**config.mk**
```make
export PLATFORM = asap7
export DESIGN_NAME = instruction_cache
export DESIGN_NICKNAME = d
export VERILOG_FILES = /design/src/rtl/instruction_cache.sv
export SDC_FILE = /design/constraint.sdc
export NUM_CORES = 1
export LEC_CHECK = 0
export BUFFER_PORTS_ARGS = -buffer_cell BUFx2_ASAP7_75t_R
export CAP_MARGIN = 0
export CORE_ASPECT_RATIO = 1.2
export CORE_UTILIZATION = 45
export CORNER = BC
export DETAILED_ROUTE_END_ITERATION = 8
export GPL_ROUTABILITY_DRIVEN = 0
export HOLD_SLACK_MARGIN = 3.0
export PLACE_DENSITY_LB_ADDON = 0.15
export SYNTH_ARGS = -nofsm -noshare
export SYNTH_HDL_FRONTEND = slang
export SYNTH_SLANG_ARGS = --single-unit
```
**constraint.sdc**
```tcl
# times in ps, capacitances in fF
create_clock -name clock -period 450 [get_ports clock]
set_input_delay 90 -clock clock [delete_from_list [all_inputs] [get_ports clock]]
set_output_delay 90 -clock clock [all_outputs]
set_load 5 [all_outputs]
```
**src/rtl/instruction_cache.sv**
```systemverilog
// Direct-mapped, read-only instruction cache: 8 lines of 16 B, 10-bit byte address.
// Misses fetch the whole block from instruction memory, install it, then complete the fetch.
module instruction_cache (
  input  logic         clock,
  input  logic         reset,
  input  logic         read,
  input  logic [9:0]   address,
  output logic [31:0]  readinst,
  output logic         busywait,
  output logic         mem_read,
  output logic [5:0]   mem_address,
  input  logic [127:0] mem_readdata,
  input  logic         mem_busywait
);

  typedef enum logic [1:0] {
    IDLE     = 2'd0,
    MEM_READ = 2'd1,
    UPDATE   = 2'd2
  } state_t;

  state_t state, next_state;

  logic [7:0]   valid;
  logic [2:0]   tags [8];
  logic [127:0] data [8];

  logic [2:0] tag;
  logic [2:0] index;
  logic [1:0] offset;
  logic       hit;
  logic       unused_bits;

  always_comb begin
    tag         = address[9:7];
    index       = address[6:4];
    offset      = address[3:2];
    unused_bits = ^address[1:0];
    hit         = valid[index] && (tags[index] == tag);
    readinst    = data[index][{offset, 5'd0} +: 32];
  end

  always_comb begin
    next_state  = state;
    busywait    = 1'b0;
    mem_read    = 1'b0;
    mem_address = address[9:4];
    case (state)
      IDLE: begin
        // Qualified by reset so the stall drops immediately while reset is held.
        busywait = reset && read && !hit;
        if (read && !hit) next_state = MEM_READ;
      end
      MEM_READ: begin
        busywait = 1'b1;
        mem_read = 1'b1;
        if (!mem_busywait) next_state = UPDATE;
      end
      UPDATE: begin
        busywait   = 1'b1;
        next_state = IDLE;
      end
      default: next_state = IDLE;
    endcase
  end

  always_ff @(posedge clock or negedge reset) begin
    if (!reset) begin
      state <= IDLE;
      valid <= '0;
    end else begin
      state <= next_state;
      if (state == UPDATE) valid[index] <= 1'b1;
    end
  end

  // Tag and data storage carry no reset; they are meaningless until valid is set.
  always_ff @(posedge clock) begin
    if (state == UPDATE) begin
      data[index] <= mem_readdata;
      tags[index] <= tag;
    end
  end

endmodule

```
==> results of run 1 <==
-- routing by layer --
metal  global-route usage (%)  share of wire, %  vias up
M1                          -                 -    16310
M2                      32.14                40    25490
M3                      27.29                49     2394
M4                      3.034               9.3      201
M5                      1.751               1.9        0
M6                          0                 0        0
M7                          0                 0        -
-- worst reg2reg max path, delay by kind of cell, from the launching register on --
| kind | cells | stage delay, ps |
|---|---|---|
| and+or+nand+nor | 3 | 145 |
| DFF | 1 | 56 |
| buffers and inverters | 2 | 83 |
| AOI/OAI and AO/OA | 1 | 13 |
-- synth_stat cells, drive strengths merged --
cell type and n:
OA211 195, AO221 5, OA222 50, OA22 225
AOI21 6, OAI22 33, AND4 6, TIEHI 1
DFFASRHQN 10, OR5 6, NAND2 52, BUF 405
NOR2 1071, XOR2 3, OAI21 19, DFFHQN 1048
OR2 13, AO21 1144, AND2 93, AOI211 1
OR4 8, AND3 40, OA21 41, AO32 6
OR3 44, OA33 52, INV 48
-- timing repair --
item                                   4_1_cts  5_1_grt
setup buffers                                0        2
resized for setup                            1        3
endpoints found under the hold margin       10        0
pin swaps                                    0        1
setup endpoints to repair                    1       11
cloned                                       0        1
hold buffers                                 1        0
-- cell type report --
type                    instances  area (um2)  share of cell area, %
tie cells                      10      0.4374                0.06335
clock buffers                  82       21.11                  3.058
repair buffers                424       40.63                  5.885
flip-flops and latches       1058       309.4                  44.81
clock inverters                15       1.166                 0.1689
well taps                     383       11.17                  1.618
inverters                      48       2.172                 0.3146
multi-input cells            3113       304.4                  44.08
-- power breakdown --
group	internal [mW]	total (mW)	switching, mW	leakage (nW)
combinational	2.81	4.52	1.71	236
clock	1.33	2.60	1.28	21.6
sequential	6.99	8.33	1.34	154
-- worst paths after layout --
check | to | slack, ps
min in group clock | state[0] | 18
min | state[1] | 16
min reg2reg | valid[4] | 39
max in group asynchronous | valid[0] | 414
max reg2reg | data[1][116] | 137
max | readinst[7] | 0.5
-- state kept, by name, summed over array words and instances (netlist names) --
| signal | cells |
|---|---|
| tags | 24 |
| valid | 8 |
| data | 1024 |
| state | 2 |
-- per-stage QoR --
step | cells | TNS, ps | area [um2] | total power [mW] | worst slack [ps]
floorplan | 4634 | 0 | 646.1 | 12.36 | 87.49
CTS | 5130 | 0 | 690.1 | 15.45 | 2.654
global placement | 5032 | -1.270 | 667.7 | 12.90 | -1.270
finish | 5133 | 0 | 690.4 | 15.46 | 0.4566
global route | 5133 | 0 | 690.4 | 15.85 | 0.01571
detailed placement | 5032 | -1.533 | 667.7 | 12.93 | -1.533
-- cells by family after synthesis --
kind of cell	after synthesis	synth area share, %
buf+inv	453	5.130
flops	1058	47.91
xor+xnor	3	0.07451
simple gates	1333	18.16
other cells	1	0.006774
compound gates	1777	28.72
==> summary.txt, run 1 <==
Layout
  – NumNets Final: 4850
  – Share of cells above drive strength 1: 25.49%
  – Layout Utilization: 48.44%
  – Most frequent cells in the layout: 1144 x AO21x1, 1071 x NOR2x1, 1048 x DFFHQNx1
  – Synthesis-to-finish area growth: 6.920%
  – Fillers: 7078
  – Commonest non-fill, non-tap cell in the layout: AO21x1
  – Diodes inserted: 0

Critical path
  – Slowest CP cell: OR3x2
  – CP delay by family, top: buffers and inverters
  – Buffers and inverters on the worst path: 4
  – CP Cell Sequence: BUFx2 > INVx2 > OR3x2 > BUFx6f > OA22x2 > OA211x2 > OA211x2 > OR3x1 > NAND2x1 > BUFx2
  – Worst r2r src: state[1]
  – CP arrival: 360 ps
  – Critical path launch point: address[5]
  – Largest stage delay on the critical path: 33 ps
  – R2R depth: 6
  – Number of cells on the critical path: 10
  – CP max FO: 18
  – CP Class: primary input to primary output
  – Worst setup EP type: primary output
  – Critical Path RT: 360 ps
  – Critical path startpoint category: primary input

Clock tree
  – CTS tree: done
  – Clock Sinks: 1058
  – Root Buffer: BUFx8
  – Skew-Pair Late Insertion Delay: 84 ps
  – H-tree depth: 2
  – Clock slew at reported path FFs: 21 ps
  – Max Root-Sink Buffers: 3
  – Cts bufs inserted: 53

Power
  – Leakage: 412.0 nW
  – Power per cell area: 22390 nW/um2
  – Peak supply drop: 6.418 mV

Floorplan
  – CORE AREA: 1425 um2
  – I/O pins: 182
  – Initial Util: 45.30%
  – # rows: 153
  – Die width: 36.58 um
  – Die span in y: 43.50 um
  – Die Area: 1591 um2

Synthesis
  – Yosys reg bits: 1058
  – Mapped Avg Cell Area: 0.1396 um2
  – Synth warn: 1
  – Cell area after synthesis: 645.7 um2
  – Post-synth top area cell: DFFHQNx1
  – Sequential area share after synthesis: 47.91%
  – Yosys cell types: 36
  – Mapped Cells: 4625
  – Area share of the largest cell type after synthesis: 47.32%
  – Synth top area cells: DFFHQNx1 47%, AO21x1 15%, NOR2x1 15%, OA22x2 5.1%, BUFx2 4.0%

Global route
  – Largest net degree at the start of global routing: 69
  – GRT Total Usage: 13.21%
  – Total grt overflow: 0
  – Vias in the first global route: 37880
  – First-pass GRT wire length: 25520 um

Outcome
  – Status: completed

Placement
  – Hpwl dp: 12040 um
  – Port Buffers: 179

Routing
  – WL final: 18230 um
  – DR vias: 44390
  – 1st-pass router iterations: 4
  – Remaining DRCs: 0
  – M2 wire length: 7331 um
  – 1st-iter DRT viols: 1215
  – Detail Route Antenna Nets: 0
  – Post-DR wirelength/cell: 3.552 um
  – Vias per std cell: 8.649
  – DR WL M3: 8871 um
  – M4 routed WL: 1689 um

STA
  – RSZ-0062 raised after global routing: no
  – Hold slack final: 15.74 ps
  – Fmax: 2224 MHz
  – Period minus WS final: 449.5 ps
  – Final setup fails: 0
  – Slew Viols, Final: 0
  – Period Utilization, post-route: 99.90%
  – Worst Max-Slew Pin Slew: 165.1 ps
  – Clk_skew: 11.78 ps
  – Endpoints failing hold: 0
  – Slew margin rel.: 48.42%

Job
  – Max_cap viols: 0

Min path
  – HP Class: primary input to asynchronous set/reset pin
Power figures use the tool's default switching activity.
==> inputs of run 2 (changes only) <==
CORE_ASPECT_RATIO = 2   (was 1.2)
==> run 2 against run 1 <==
  * Combinational power about the same
  * Hold slack better by 0.92 ps
  * Clock power increased by 20%
  * Power is 3.4% higher
  * Design area grew 1.9%
==> summary.txt, run 2 (synthesis results as in run 1) <==
Layout
  – Share of cells above drive strength 1: 25.89% (was 25.49%)
  – Commonest non-fill, non-tap cell in the layout: AO21x1 (unchanged)
  – Most frequent cells in the layout: 1144 x AO21x1, 1071 x NOR2x1, 1048 x DFFHQNx1 (unchanged)
  – NumNets Final: 4880 (was 4850)
  – Design Area, Final: 703.9 um2 (was 690.4 um2)
  – Largest register FFs: 1024 (unchanged)
  – Top reg by flops: data (unchanged)
  – Fillers: 6972 (was 7078)
  – Synthesis-to-finish area growth: 9.002% (was 6.920%)
  – Layout Utilization: 49.26% (was 48.44%)
  – Diodes inserted: 0 (unchanged)
  – Top flop regs: data x1024, tags x24, valid x8 (unchanged)
  – Cell Count, Final, Fillers Out: 5274 (was 5133)

Clock tree
  – Clock slew at reported path FFs: 15 ps (was 21 ps)
  – H-tree depth: 2 (unchanged)
  – Skew-Pair Late Insertion Delay: 73 ps (was 84 ps)
  – Clock Sinks: 1058 (unchanged)
  – Max Root-Sink Buffers: 3 (unchanged)
  – Hold buffers post-CTS: 0 (was 1)
  – Root Buffer: BUFx16f (was BUFx8)
  – CTS tree: done (unchanged)
  – Cts bufs inserted: 49 (was 53)

STA
  – Final setup fails: 0 (unchanged)
  – Endpoints failing hold: 0 (unchanged)
  – Worst Max-Slew Pin Slew: 197.7 ps (was 165.1 ps)
  – RSZ-0062 raised after global routing: no (unchanged)
  – Period minus WS final: 448.3 ps (was 449.5 ps)
  – Hold slack final: 16.66 ps (was 15.74 ps)
  – Fmax: 2231 MHz (was 2224 MHz)
  – Period Utilization, post-route: 99.63% (was 99.90%)
  – Slew margin rel.: 38.22% (was 48.42%)
  – Final setup TNS: 0 ps (unchanged)
  – PnR worst setup slack: 1.678 ps (was 0.4566 ps)
  – Clk_skew: 7.561 ps (was 11.78 ps)
  – Slew Viols, Final: 0 (unchanged)

Routing
  – Detail Route Antenna Nets: 0 (unchanged)
  – WL final: 18540 um (was 18230 um)
  – DR vias: 45150 (was 44390)
  – 1st-iter DRT viols: 1010 (was 1215)
  – Remaining DRCs: 0 (unchanged)
  – 1st-pass router iterations: 4 (unchanged)
  – Vias per std cell: 8.560 (was 8.649)
  – Post-DR wirelength/cell: 3.515 um (was 3.552 um)

Critical path
  – CP delay by family, top: buffers and inverters (unchanged)
  – CP Class: primary input to primary output (unchanged)
  – Critical path launch point: address[5] (unchanged)
  – Critical path startpoint category: primary input (unchanged)
  – Buffers and inverters on the worst path: 5 (was 4)
  – Worst r2r src: state[0] (was state[1])
  – RR Endpoint: data[6][44] (was data[1][116])
  – Largest stage delay on the critical path: 31 ps (was 33 ps)
  – Worst setup EP type: primary output (unchanged)
  – Critical Path RT: 360 ps (about the same)
  – Slowest CP cell: OA211x2 (was OR3x2)
  – CP max FO: 8 (was 18)
  – CP arrival: 358 ps (was 360 ps)
  – R2R depth: 6 (unchanged)
  – CP Cell Sequence: BUFx2 > BUFx3 > OR2x2 > BUFx6f > BUFx3 > OA22x2 > OA222x2 > OA211x2 > OR3x1 > OAI21x1 > BUFx2 (was BUFx2 > INVx2 > OR3x2 > BUFx6f > OA22x2 > OA211x2 > OA211x2 > OR3x1 > NAND2x1 > BUFx2)
  – FF-to-FF setup slack: 129 ps (was 137 ps)

Global route
  – Vias in the first global route: 38520 (was 37880)
  – Total grt overflow: 0 (unchanged)
  – Largest net degree at the start of global routing: 64 (was 69)
  – GRT Total Usage: 13.37% (was 13.21%)
  – First-pass GRT wire length: 25880 um (was 25520 um)

Power
  – Peak supply drop: 10.04 mV (was 6.418 mV)
  – Leakage: 423.2 nW (was 412.0 nW)
  – Power per cell area: 22710 nW/um2 (was 22390 nW/um2)
  – Total design power: 15.99 mW (was 15.46 mW)

Placement
  – Area after DPL: 674.2 um2 (was 667.7 um2)
  – Port Buffers: 179 (unchanged)
  – Pre-CTS setup slack: 7.356 ps (was -1.533 ps)
  – Hpwl dp: 12400 um (was 12040 um)
  – Post-Place Cells: 5177 (was 5032)

Floorplan
  – CORE AREA: 1429 um2 (was 1425 um2)
  – Die span in y: 55.57 um (was 43.50 um)
  – Initial Util: 45.19% (was 45.30%)
  – # rows: 198 (was 153)
  – Die width: 28.79 um (was 36.58 um)
  – Die Area: 1600 um2 (was 1591 um2)
  – I/O pins: 182 (unchanged)

Job
  – Max_cap viols: 0 (unchanged)

Outcome
  – Status: completed (unchanged)

Min path
  – HP Class: primary input to asynchronous set/reset pin (unchanged)
[run 2: cell count changes in the layout (fill, tap and decap cells not counted), moves of 4 or more]
cell / change
BUFx12: +4
BUFx16f: -43
BUFx2: -8
BUFx24: +44
BUFx3: +19
BUFx4f: -4
BUFx6f: +20
BUFx8: -5
INVx3: -6
INVx5: +4
[run 2: metal layers]
metal	vias to the layer above	part of all wire (%)	track usage [%]	wire length (um)
M2	25880	38	31.12	7034
M7	-	0	0	0
M3	2705	51	28.86	9438
M1	16360	-	-	-
M6	0	0	0	0
M5	0	2.0	1.927	367
M4	194	9.1	2.714	1696
[run 2: what timing repair did]
item,CTS,global route
setup buffers,0,6
setup endpoints to repair,0,11
gates resized for setup,0,1
[run 2: worst max-delay path by stage]
stage / slack (ps) / cells past startpoint / endpoint
floorplan: 87 / 10 / readinst[30]
global placement: 3 / 11 / readinst[12]
detailed placement: 7 / 10 / readinst[17]
CTS: 6 / 10 / readinst[30]
global route: 0.05 / 11 / readinst[17]
finish: 2 / 11 / readinst[16]
[run 2: cell type report]
cell class                 instances  area, um2  area share [%]
timing repair buffer             458      44.08           6.262
tap                              496      14.46           2.055
inverter                          48      2.172          0.3086
tie                               10     0.4374         0.06214
clock buffer                      75      26.71           3.795
clock inverter                    16      2.391          0.3397
sequential                      1058      309.4           43.95
multi-input combinational       3113      304.2           43.22
[run 2: where the power goes]
part / leakage, nW / switching, mW / total [mW] / internal (mW)
logic: 240 / 1.73 / 4.55 / 2.82
registers: 154 / 1.35 / 8.33 / 6.98
clock network: 28.8 / 1.31 / 3.11 / 1.80
total: 423 / 4.38 / 16.0 / 11.6
==> inputs of run 3 (changes only) <==
ABC_CLOCK_PERIOD_IN_PS = 450   (was unset)
PLACE_DENSITY = 0.72   (was unset)
PLACE_DENSITY_LB_ADDON = unset   (was 0.15)
RECOVER_POWER = 100   (was unset)
==> run 3 against run 2 <==
  * The flow now finishes with violations (capacitance limit, slew limit)
  * Design area shrank 1.1%
  * Critical path depth fell by 1
  * First-iteration DRC count rose by 29%
  * Global-route usage fell by 0.66 points
  * Flip-flop and latch count is the same
  * Register-to-register slack worse by 120 ps
  * Hold slack got worse by 0.62 ps
  * Fmax grew 0.24%
  * Critical endpoint is now readinst[17]
  * Largest cell class unchanged
  * Largest power group unchanged
==> summary.txt, run 3 (synthesis results as in run 1) <==
STA
  – Slew margin rel.: -19.31% (was 38.22%)
  – RSZ-0062 raised after global routing: no (unchanged)
  – PnR worst setup slack: 2.759 ps (was 1.678 ps)
  – Endpoints failing hold: 0 (unchanged)
  – Period minus WS final: 447.2 ps (was 448.3 ps)
  – Final setup TNS: 0 ps (unchanged)
  – Fmax: 2236 MHz (was 2231 MHz)
  – Period Utilization, post-route: 99.39% (was 99.63%)
  – Worst Max-Slew Pin Slew: 381.8 ps (was 197.7 ps)
  – Clk_skew: 8.815 ps (was 7.561 ps)
  – Final setup fails: 0 (unchanged)
  – Slew Viols, Final: 43 (was 0)

Global route
  – Total grt overflow: 0 (unchanged)
  – First-pass GRT wire length: 25020 um (was 25880 um)
  – GRT Total Usage: 12.70% (was 13.37%)
  – Largest net degree at the start of global routing: 66 (was 64)
  – Vias in the first global route: 39260 (was 38520)

Layout
  – Synthesis-to-finish area growth: 7.769% (was 9.002%)
  – Diodes inserted: 0 (unchanged)
  – Sequential Area: 309.4 um2 (unchanged)
  – Fillers: 6542 (was 6972)
  – Top flop regs: data x1024, tags x24, valid x8 (unchanged)
  – Cell Count, Final, Fillers Out: 5233 (was 5274)
  – Area of the multi-input gates: 303.3 um2 (was 304.2 um2)
  – Share of cells above drive strength 1: 25.12% (was 25.89%)
  – Commonest non-fill, non-tap cell in the layout: AO21x1 (unchanged)
  – Most frequent cells in the layout: 1144 x AO21x1, 1071 x NOR2x1, 1048 x DFFHQNx1 (unchanged)
  – Top reg by flops: data (unchanged)
  – Largest register FFs: 1024 (unchanged)
  – NumNets Final: 4841 (was 4880)

Critical path
  – CP Class: primary input to primary output (unchanged)
  – R2R depth: 5 (was 6)
  – CP max FO: 14 (was 8)
  – Worst setup EP type: primary output (unchanged)
  – Critical Path RT: 360 ps (about the same)
  – CP arrival: 357 ps (was 358 ps)
  – Critical path startpoint category: primary input (unchanged)

Outcome
  – Failing checks: capacitance limit, slew limit
  – Status: complete, but fails checks (was completed)

Clock tree
  – Max Root-Sink Buffers: 3 (unchanged)
  – Clock Sinks: 1058 (unchanged)
  – Skew-Pair Late Insertion Delay: 73 ps (about the same)
  – Clock slew at reported path FFs: 16 ps (was 15 ps)
  – Cts bufs inserted: 48 (was 49)
  – H-tree depth: 2 (unchanged)
  – Root Buffer: BUFx16f (unchanged)
  – CTS tree: done (unchanged)

Power
  – Power per cell area: 23010 nW/um2 (was 22710 nW/um2)
  – Peak supply drop: 11.46 mV (was 10.04 mV)
  – Leakage: 411.0 nW (was 423.2 nW)

Placement
  – Port Buffers: 179 (unchanged)
  – Pre-CTS setup slack: 3.463 ps (was 7.356 ps)
  – Hpwl dp: 11650 um (was 12400 um)
  – Post-Place Cells: 5141 (was 5177)

Floorplan
  – I/O pins: 182 (unchanged)
  – Initial Util: 45.19% (unchanged)
  – # rows: 198 (unchanged)
  – Die span in y: 55.57 um (unchanged)
  – Die Area: 1600 um2 (unchanged)
  – CORE AREA: 1429 um2 (unchanged)
  – Die width: 28.79 um (unchanged)

Routing
  – Detail Route Antenna Nets: 0 (unchanged)
  – DR vias: 45180 (was 45150)
  – M2 wire length: 6022 um (was 7034 um)
  – Post-DR wirelength/cell: 3.373 um (was 3.515 um)
  – Max layer used: M6 (was M5)
  – 1st-iter DRT viols: 1305 (was 1010)
  – WL final: 17650 um (was 18540 um)
  – 1st-pass router iterations: 5 (was 4)
  – M4 routed WL: 2253 um (was 1696 um)
  – Remaining DRCs: 0 (unchanged)
  – Vias per std cell: 8.634 (was 8.560)
  – DR WL M3: 8915 um (was 9438 um)

Job
  – Max_cap viols: 3 (was 0)

Min path
  – HP Class: primary input to asynchronous set/reset pin (unchanged)
## run 3: cell count changes in the layout (fill, tap and decap cells not counted), sizes merged
cell,change
INV,-6
BUF,-35
## run 3: path summary, 6_finish.rpt
| path | slack (ps) | end | start |
|---|---|---|---|
| setup reg to reg | 12 | data[1][54] | state[1] |
| max in group asynchronous | 417 | valid[3] | reset |
| hold / removal | 16 | state[0] | reset |
| min in group clock | 28 | state[0] | mem_busywait |
| setup / recovery | 3 | readinst[17] | address[5] |
| hold reg to reg | 38 | valid[6] | valid[6] |
## run 3: what timing repair did
| action | CTS | global route |
|---|---|---|
| setup buffers | 0 | 4 |
| resized for setup | 0 | 1 |
| hold buffers | 0 | 0 |
| setup endpoints to repair | 0 | 7 |
| hold endpoints to repair | 0 | 0 |
## run 3: area by class of cell
| cell class | count | share of cell area (%) |
|---|---|---|
| Sequential cell | 1058 | 44.46 |
| Multi-Input combinational cell | 3113 | 43.59 |
| Clock inverter | 10 | 0.2409 |
| Inverter | 48 | 0.3101 |
| Clock buffer | 78 | 3.995 |
| Tap cell | 496 | 2.078 |
| Timing Repair Buffer | 420 | 5.267 |
| Tie cell | 10 | 0.06285 |
## run 3: critical path, stage by stage
cell,delay [ps]
BUFx2,19
BUFx6f,23
OR2x2,41
BUFx6f,28
OA22x2,25
OA222x2,22
OA211x2,29
AO21x1,20
OAI22x1,15
BUFx2,26
## run 3: where the power goes
| part | switching (mW) | total (mW) | internal [mW] |
|---|---|---|---|
| sequential | 1.36 | 8.34 | 6.98 |
| combinational | 1.73 | 4.54 | 2.81 |
| clock | 1.27 | 3.13 | 1.86 |
| total | 4.36 | 16.0 | 11.7 |
## run 3: through the flow
step                hold WS, ps  total power [mW]  cell area [um2]  utilization, %
floorplan                 35.34             12.36            646.1               -
global placement          37.51             12.85            671.0           46.95
detailed placement        37.03             12.95            671.0           46.95
CTS                       5.373             15.98            700.5           49.02
global route              9.903             16.36            695.9           48.70
finish                    16.04             16.01            695.9           48.70
## run 3: per-layer routing
| layer | GRT usage (%) | up-vias |
|---|---|---|
| M7 | 0 | - |
| M3 | 27.26 | 3374 |
| M2 | 28.86 | 25270 |
| M5 | 2.268 | 5 |
| M6 | 0 | 0 |
| M1 | - | 16280 |
| M4 | 3.119 | 247 |
